`src/rtl/fir_sym_mac.sv`:
```
// fir_sym_mac: symmetric FIR filter, NTAPS/2 unique coefficients,
// time-multiplexed onto a single MAC with valid/ready on both sides.
// Optional output saturation is enabled by defining FIR_SAT_EN;
// otherwise the scaled result wraps and sat_flag is tied low.
//
// Ports:
//   clk, reset               clock, synchronous active-high reset
//   x_in/_valid/_ready       input sample stream (signed)
//   coef_we/_addr/_wdata     coefficient write port, IDLE only
//   y_out/_valid/_ready      output sample stream (signed)
//   busy                     FSM not idle
//   sat_flag                 y_out was clamped (with y_out_valid)

module fir_sym_mac #(
    parameter int DATA_W    = 16,
    parameter int COEF_W    = 16,
    parameter int NTAPS     = 32,
    parameter int FRAC_BITS = 15
) (
    input  logic                            clk,
    input  logic                            reset,
    input  logic signed [DATA_W-1:0]        x_in,
    input  logic                            x_in_valid,
    output logic                            x_in_ready,
    input  logic                            coef_we,
    input  logic [$clog2(NTAPS/2)-1:0]      coef_addr,
    input  logic signed [COEF_W-1:0]        coef_wdata,
    output logic signed [DATA_W-1:0]        y_out,
    output logic                            y_out_valid,
    input  logic                            y_out_ready,
    output logic                            busy,
    output logic                            sat_flag
);

    localparam int NU    = NTAPS / 2;
    localparam int AW    = $clog2(NU);
    localparam int TW    = $clog2(NTAPS);
    localparam int CW    = $clog2(NTAPS + 1);
    localparam int PW    = DATA_W + 1 + COEF_W;
    localparam int ACC_W = DATA_W + 1 + COEF_W + AW;

    localparam logic signed [ACC_W-1:0] RND =
        {{(ACC_W-1){1'b0}}, 1'b1} << (FRAC_BITS - 1);

    if (NTAPS < 4 || (NTAPS % 2) != 0) begin : g_bad_ntaps
        $error("fir_sym_mac: NTAPS must be even and >= 4");
    end

    typedef enum logic [1:0] {
        S_IDLE,
        S_MAC,
        S_OUT
    } state_t;

    state_t r_state;
    state_t w_state_nxt;

    logic signed [DATA_W-1:0] r_tap  [NTAPS];
    logic signed [COEF_W-1:0] r_coef [NU];
    logic signed [ACC_W-1:0]  r_acc;
    logic [AW-1:0]            r_idx;
    logic [CW-1:0]            r_cnt;
    logic signed [DATA_W-1:0] r_y;
    logic                     r_vld;
    logic                     r_sat;

    logic                     w_last;
    logic                     w_full;
    logic                     w_cwe;
    logic [TW-1:0]            w_lo_idx;
    logic [TW-1:0]            w_hi_idx;
    logic signed [DATA_W-1:0] w_lo;
    logic signed [DATA_W-1:0] w_hi;
    logic signed [DATA_W:0]   w_sum;
    logic signed [PW-1:0]     w_sum_x;
    logic signed [PW-1:0]     w_coef_x;
    logic signed [PW-1:0]     w_prod;
    logic signed [ACC_W-1:0]  w_acc_nxt;
    logic signed [ACC_W-1:0]  w_rnd;
    logic signed [DATA_W-1:0] w_y;
    logic                     w_sat;

    assign x_in_ready  = (r_state == S_IDLE);
    assign busy        = (r_state != S_IDLE);
    assign y_out       = r_y;
    assign y_out_valid = r_vld;
    assign sat_flag    = r_sat;

    assign w_last = (r_idx == AW'(NU - 1));
    assign w_full = (r_cnt == CW'(NTAPS));
    assign w_cwe  = coef_we && (r_state == S_IDLE) &&
                    ({1'b0, coef_addr} < (AW+1)'(NU));

    // Pair tap k with its mirror NTAPS-1-k so one multiply covers both.
    assign w_lo_idx  = {1'b0, r_idx};
    assign w_hi_idx  = TW'(NTAPS - 1) - w_lo_idx;
    assign w_lo      = r_tap[w_lo_idx];
    assign w_hi      = r_tap[w_hi_idx];
    assign w_sum     = {w_lo[DATA_W-1], w_lo} + {w_hi[DATA_W-1], w_hi};
    assign w_sum_x   = PW'(w_sum);
    assign w_coef_x  = PW'(r_coef[r_idx]);
    assign w_prod    = w_sum_x * w_coef_x;
    assign w_acc_nxt = r_acc + {{(ACC_W-PW){w_prod[PW-1]}}, w_prod};

    // Round half up, computed on the final sum so the output register
    // loads on the same edge as the last accumulation.
    assign w_rnd = w_acc_nxt + RND;

`ifdef FIR_SAT_EN
    localparam logic signed [ACC_W-1:0] MAXV =
        {{(ACC_W-DATA_W+1){1'b0}}, {(DATA_W-1){1'b1}}};
    localparam logic signed [ACC_W-1:0] MINV =
        {{(ACC_W-DATA_W+1){1'b1}}, {(DATA_W-1){1'b0}}};

    logic signed [ACC_W-1:0] w_r;

    assign w_r = w_rnd >>> FRAC_BITS;

    always_comb begin
        w_y   = w_r[DATA_W-1:0];
        w_sat = 1'b0;
        if (w_r > MAXV) begin
            w_y   = MAXV[DATA_W-1:0];
            w_sat = 1'b1;
        end else if (w_r < MINV) begin
            w_y   = MINV[DATA_W-1:0];
            w_sat = 1'b1;
        end
    end
`else
    assign w_y   = DATA_W'(w_rnd >>> FRAC_BITS);
    assign w_sat = 1'b0;
`endif

    always_ff @(posedge clk) begin
        if (reset) begin
            r_state <= S_IDLE;
        end else begin
            r_state <= w_state_nxt;
        end
    end

    always_comb begin
        w_state_nxt = r_state;
        unique case (r_state)
            S_IDLE: begin
                if (x_in_valid) begin
                    w_state_nxt = S_MAC;
                end
            end
            S_MAC: begin
                // Until the delay line is primed the result is dropped.
                if (w_last) begin
                    w_state_nxt = w_full ? S_OUT : S_IDLE;
                end
            end
            S_OUT: begin
                if (y_out_ready) begin
                    w_state_nxt = S_IDLE;
                end
            end
            default: begin
                w_state_nxt = S_IDLE;
            end
        endcase
    end

    always_ff @(posedge clk) begin
        if (reset) begin
            for (int i = 0; i < NTAPS; i++) begin
                r_tap[i] <= '0;
            end
            for (int i = 0; i < NU; i++) begin
                r_coef[i] <= '0;
            end
            r_acc <= '0;
            r_idx <= '0;
            r_cnt <= '0;
            r_y   <= '0;
            r_vld <= 1'b0;
            r_sat <= 1'b0;
        end else begin
            if (w_cwe) begin
                r_coef[coef_addr] <= coef_wdata;
            end
            unique case (r_state)
                S_IDLE: begin
                    if (x_in_valid) begin
                        r_tap[0] <= x_in;
                        for (int i = 1; i < NTAPS; i++) begin
                            r_tap[i] <= r_tap[i-1];
                        end
                        if (!w_full) begin
                            r_cnt <= r_cnt + CW'(1);
                        end
                        r_acc <= '0;
                        r_idx <= '0;
                    end
                end
                S_MAC: begin
                    r_acc <= w_acc_nxt;
                    r_idx <= r_idx + AW'(1);
                    if (w_last && w_full) begin
                        r_y   <= w_y;
                        r_sat <= w_sat;
                        r_vld <= 1'b1;
                    end
                end
                S_OUT: begin
                    if (y_out_ready) begin
                        r_vld <= 1'b0;
                    end
                end
                default: begin
                    r_vld <= 1'b0;
                end
            endcase
        end
    end

endmodule

```
`config.mk`:
```
export PLATFORM = ihp-sg13g2
export DESIGN_NAME = fir_sym_mac
export DESIGN_NICKNAME = d
export VERILOG_FILES = /design/src/rtl/fir_sym_mac.sv
export SDC_FILE = /design/constraint.sdc
export NUM_CORES = 2
export LEC_CHECK = 0
export ABC_AREA = 1
export BUFFER_PORTS_ARGS = -buffer_cell sg13g2_buf_2
export CORE_ASPECT_RATIO = 0.75
export CORE_MARGIN = 25
export CORE_UTILIZATION = 69
export DETAILED_ROUTE_END_ITERATION = 12
export PLACE_DENSITY = 0.89
export SYNTH_ARGS = -nofsm -noshare
export SYNTH_HDL_FRONTEND = slang
export SYNTH_SLANG_ARGS = --single-unit
```
`constraint.sdc`:
```
create_clock -name clk -period 10.6 [get_ports clk]
set_input_delay 0.53 -clock clk [delete_from_list [all_inputs] [get_ports clk]]
set_output_delay 0.53 -clock clk [all_outputs]
set_load 0.1 [all_outputs]
```
# Word level (Yosys, flattened, before mapping)

Memory sizes are Yosys's and may differ from the RTL's. A register that Yosys moved wholly into a read port is not among the register bits.
Cells that the tools add are included.

Register bits: 66
RAM bits: 768
Input bits: 41
Output and inout port bits: 20
Logic and storage cells: 128
Memories: 2

Memories:

| name   | depth | bits a word | rd ports | clocked after memory_dff | wr ports | line | source |
|---|---|---|---|---|---|---|---|
| r_tap  | 32    | 16          | 33       | 1                        | 32       | 58   | `logic signed [DATA_W-1:0] r_tap [NTAPS];` |
| r_coef | 16    | 16          | 1        | 1                        | 16       | 59   | `logic signed [COEF_W-1:0] r_coef [NU];` |

Add/sub/neg operators: 6
$mul: 1
Equal/unequal tests: 8
Multiplexer cells: 60
Bitwise logic cells: 34
Reduce and logical (&&, ||, !) cells: 11

Operators by type and width:

| operator                                                           | count |
|---|---|
| 16-bit two-way mux                                                 | 33 |
| 37-bit case mux with 2 select lines                                | 1 |
| 37-bit adder                                                       | 1 |
| 37-bit two-way mux                                                 | 1 |
| 17-bit by 16-bit multiplier with 33-bit output                     | 1 |
| 1-bit bitwise OR                                                   | 32 |
| 31-bit by 16-bit adder with 31-bit output (second input constant)  | 1 |
| 16-bit by 16-bit adder with 17-bit output                          | 1 |
| 4-bit two-way mux                                                  | 4 |
| 16-bit OR reduction                                                | 1 |
| 1-bit two-way mux                                                  | 12 |
| 5-bit two-way mux                                                  | 2 |
| 3-bit AND reduction                                                | 3 |
| 2-bit two-way mux                                                  | 4 |
| 2-bit != test (second input constant)                              | 4 |
| 4-bit case mux with 2 select lines                                 | 1 |
| 6-bit by 1-bit adder with 6-bit output (second input constant)     | 1 |
| 6-bit equality test (second input constant)                        | 1 |
| 2-bit case mux with 3 select lines                                 | 1 |
| 5-bit by 4-bit subtractor with 5-bit output (first input constant) | 1 |
| 4-bit by 1-bit adder with 4-bit output (second input constant)     | 1 |
| 4-bit equality test (second input constant)                        | 1 |
| 2-bit AND reduction                                                | 2 |
| 2-bit nonzero test                                                 | 2 |
| other kinds (6)                                                    | 8 |

# Longest topological paths before layout

Word-level depth: 7
Gate-level depth with buffers: 86
Mapped depth without buffers: 81

# Worst setup path before layout

OpenSTA, ideal clock, no wires.

Path type: register -> register
Start: reg (tool-made name)
End: reg r_y[15] (netlist: y_out[15])
Setup time: 0.118 ns
Data arrival time: 5.614 ns
Data required time: 10.482 ns
Slack: 4.869 ns
Cell stages (with the launch flop): 67
Path buffers: 17
Clock period less this slack: 5.731 ns
Path through: dfrbpq_1 > buf_16 > buf_16 > buf_16 > buf_16 > buf_16 > buf_16 > buf_16 > buf_8 > buf_16 > buf_16 > buf_16 > buf_8 > buf_8 > buf_8 > buf_8 > buf_4 > a21oi_1 > (+31 left out) > nand2_2 > nand2_2 > a21oi_1 > xor2_1 > nor2b_2 > nand2_2 > nor2_2 > inv_2 > nor2_2 > nand2_2 > inv_2 > nand2_2 > nor2_2 > nand2_2 > nor2_2 > nand2_2 > nor2b_2 > nor2b_2

RTL lines:

| element                | line | source |
|---|---|---|
| end signal: assignment | 204  | `r_y <= w_y;` |
| end: declaration       | 63   | `logic signed [DATA_W-1:0] r_y;` |

# Final worst setup path

Start: reg r_idx[1]
End: reg r_y[15] (netlist: y_out[15])

Longest elaborated chain between the ends: 6
Elaborated cells between the ends (all ways): 9
Those cells by class: add/sub (4); mul (1); eq/ne (1); reduce/logical (2); memory (1)

Ends and longest elaborated chain:

| element                                        | line | source |
|---|---|---|
| start: declaration                             | 61   | `logic [AW-1:0] r_idx;` |
| start signal: assignment                       | 202  | `r_idx <= r_idx + AW'(1);` |
| 5-bit by 4-bit subtractor with 5-bit output    | 96   | `assign w_hi_idx = TW'(NTAPS - 1) - w_lo_idx;` |
| memory read 32 x 16 bit                        | -    |  |
| 16-bit by 16-bit adder with 17-bit output      | 99   | `assign w_sum = {w_lo[DATA_W-1], w_lo} + {w_hi[DATA_W-1], w_hi};` |
| 17-bit by 16-bit multiplier with 33-bit output | 102  | `assign w_prod = w_sum_x * w_coef_x;` |
| 37-bit adder                                   | 103  | `assign w_acc_nxt = r_acc + {{(ACC_W-PW){w_prod[PW-1]}}, w_prod};` |
| 31-bit by 16-bit adder with 31-bit output      | 107  | `assign w_rnd = w_acc_nxt + RND;` |

Parallel ways exist; a longest one is shown, timed or not.
A chain may end at the register's enable or synchronous reset.

==> out/metrics.yaml <==
criticalPathCategory: "reg2reg"
antenna_found_initial: 0
slowest_delay_ns: 0.35
grt_pass1_vias: 50600
synth_most_common_cell: "nand2_1"
start_kind: "flip-flop"
clock_sinks: 832
io_pins: 61
grt_pass1_wl_um: 325900
ys_warn_count: 1
netlist_instances: 7533
place_ws_ns: 3.217
cts_htree_levels: 4
avgRoutedWirePerCell_um: 23.94
cts_root_buffer: "buf_16"
avgSynthCellArea_um2: 13.36
slowest_stage: "buf_1"
hold_path.class: "reg2reg"
worstHoldStart: "r_tap[6][0]$_SDFFCE_PN0P_"
holdWs_ns: 0.2820
cap_violations: 0
clk_pin_slew_ns: 0.02
critical_path.startpoint: "r_idx[1]$_SDFFE_PP0P_"
n_antenna_cell: 0
place_congestion: 0.5148
r2r-start: "r_idx[1]$_SDFFE_PP0P_"
ys.flop_type: "dfrbpq_1"
rsz0062_at_grt: "false"
slew_violations: 0
r2r_cells: 53
grt_max_degree: 17
clockBufferDepth: 3
vias_per_cell: 5.990
cpMostUsedCell: "nand2_2"
final_layout_size_suffix_gt1_share_pct: 5.350
synth_area_leaders: "dfrbpq_1 (41%), nand2_1 (12%), o21ai_1 (10%)"
seq_area_mm2: 0.04076
num_rows: 87
clkLatencyLatePin_ns: 0.36
drtIter0Drc: 3579
dr.pass1.iters: 5
vdd_drop_max_v: 0.002664
slew-limit-headroom_pct: 80.00
track_usage_pct: 13.95
whs_path_depth: 2
cts_setup_buffers: 0
skew_ns: 0.01725
multi_input_area_mm2: 0.04843
vias: 51620
min_period_ns: 7.609
ys_seq_area_share_pct: 40.51
p_leak_nw: 2753
powerDensity_mw_per_mm2: 73.59
metal2_length_um: 96010
finalHoldViolations: 0
die-area_mm2: 0.1869
drc: 0
cts_tree: "built"
ys_seq_elements: 832
tns_ns: 0
wl_um: 206300
synth_largest_area_cell: "dfrbpq_1"
syn_area_mm2: 0.1006
worstPathMaxFanout: 8
holdBufCountCts: 0
cts_resized: 0
arrival_ns: 7.85
start_util_pct: 69.51
core_area_mm2: 0.1448
period_share_pct: 71.79
worst_slew_pin_slew_ns: 0.5015
route.metal4.wl_um: 13480
fin_nets: 8652
dr_wl_metal3_um: 96370
tap_cells: 0
die_x_um: 490.9
worst_setup_path_end_kind: "flip-flop"
die_h_um: 380.7
grt.overflow.total: 0
dp_hpwl_um: 157300
violations: "fanout limit"
syn_to_final_growth_pct: 10.04
clock.fmax_mhz: 131.4
drv_fanout: 1
required_ns: 10.85
fin_ws_ns: 2.991
ant_nets: 0
io_buffers: 59
fill_cells: 6304
setup_violations: 0
synth_commonest_cells: "nand2_1 (1707), o21ai_1 (1104), inv_1 (871), dfrbpq_1 (832), nand3_1 (629)"
status: "finished with violations"
synth_cell_type_count: 39
synth_top_area_share_pct: 40.51
cts_made_buffers: 121
==> where the power goes <==
| part | switching, mW | total, mW | internal, mW |
|---|---|---|---|
| clock | 0.942 | 2.71 | 1.76 |
| combinational | 0.765 | 1.13 | 0.361 |
| sequential | 0.0164 | 4.31 | 4.30 |
==> kinds of logic (layout without fill, tap and decap cells) <==
family	after synthesis	count (layout)	share of synthesized area (%)
flip-flops	832	832	40.51
XOR/XNOR	505	505	7.286
AO/OA/AOI/OAI	1669	1669	15.45
other	2	833	0.01443
buffers and inverters	1388	1641	11.34
AND/OR/NAND/NOR	3137	3137	25.39
==> final timing paths <==
path | end | slack [ns]
max | y_out[15]$_SDFFE_PP0P_ | 2.99
max reg2reg | y_out[15]$_SDFFE_PP0P_ | 2.99
min | r_tap[7][0]$_SDFFCE_PN0P_ | 0.28
min reg2reg | r_tap[7][0]$_SDFFCE_PN0P_ | 0.28
==> per-layer routing <==
| metal | share of wire [%] | global-route usage [%] | vias to the layer above |
|---|---|---|---|
| Metal1 | - | - | 25960 |
| Metal2 | 47 | 32.33 | 23230 |
| Metal3 | 47 | 23.69 | 2380 |
| Metal4 | 6.5 | 0.6607 | 51 |
| Metal5 | 0.20 | 0 | - |
==> worst max-delay path: cells and delay by family, from the launching register on <==
family                    cells  cell delay, ns
AOI/OAI and AO/OA             2            0.19
xor gates and xnor gates     13            1.96
buffers and inverters         9            1.91
and+or+nand+nor              29            3.20
DFF                           1            0.24
==> area by class of cell <==
class | instances | area share (%)
Multi-Input combinational cell | 5311 | 43.74
Sequential cell | 832 | 36.82
Tie cell | 833 | 5.461
Clock buffer | 129 | 5.286
Inverter | 898 | 4.571
Timing Repair Buffer | 614 | 4.122
==> placed cells by master (no fill, tap or decap), types with 49 or more instances in the layout <==
cell type / count
nand2_2: 188
a21oi_1: 453
inv_1: 871
nand3_1: 629
dfrbpq_1: 832
nor2b_1: 99
xor2_1: 248
buf_2: 59
nand2b_1: 142
buf_1: 555
nor2_1: 195
buf_16: 129
nand2_1: 1707
a21o_1: 49
tiehi: 832
xnor2_1: 257
and2_1: 91
o21ai_1: 1104
==> registers in the layout, indices dropped and copies added (netlist names), named ones only <==
signal and flops:
y_out_valid 1, r_tap 512, r_coef 256, r_cnt 6, r_state 2, y_out 16
r_idx 4, r_acc 31
==> per-stage QoR <==
stage	cell area, µm²	cells	power, mW	utilization, %
floorplan	106600	8364	5.260	-
global placement	104900	8488	5.398	72.44
detailed placement	104900	8488	5.438	72.44
CTS	110700	8617	8.115	76.48
global route	110700	8617	8.367	76.48
finish	110700	8617	8.147	76.48
No activity file was read; power rests on OpenSTA's default activity.
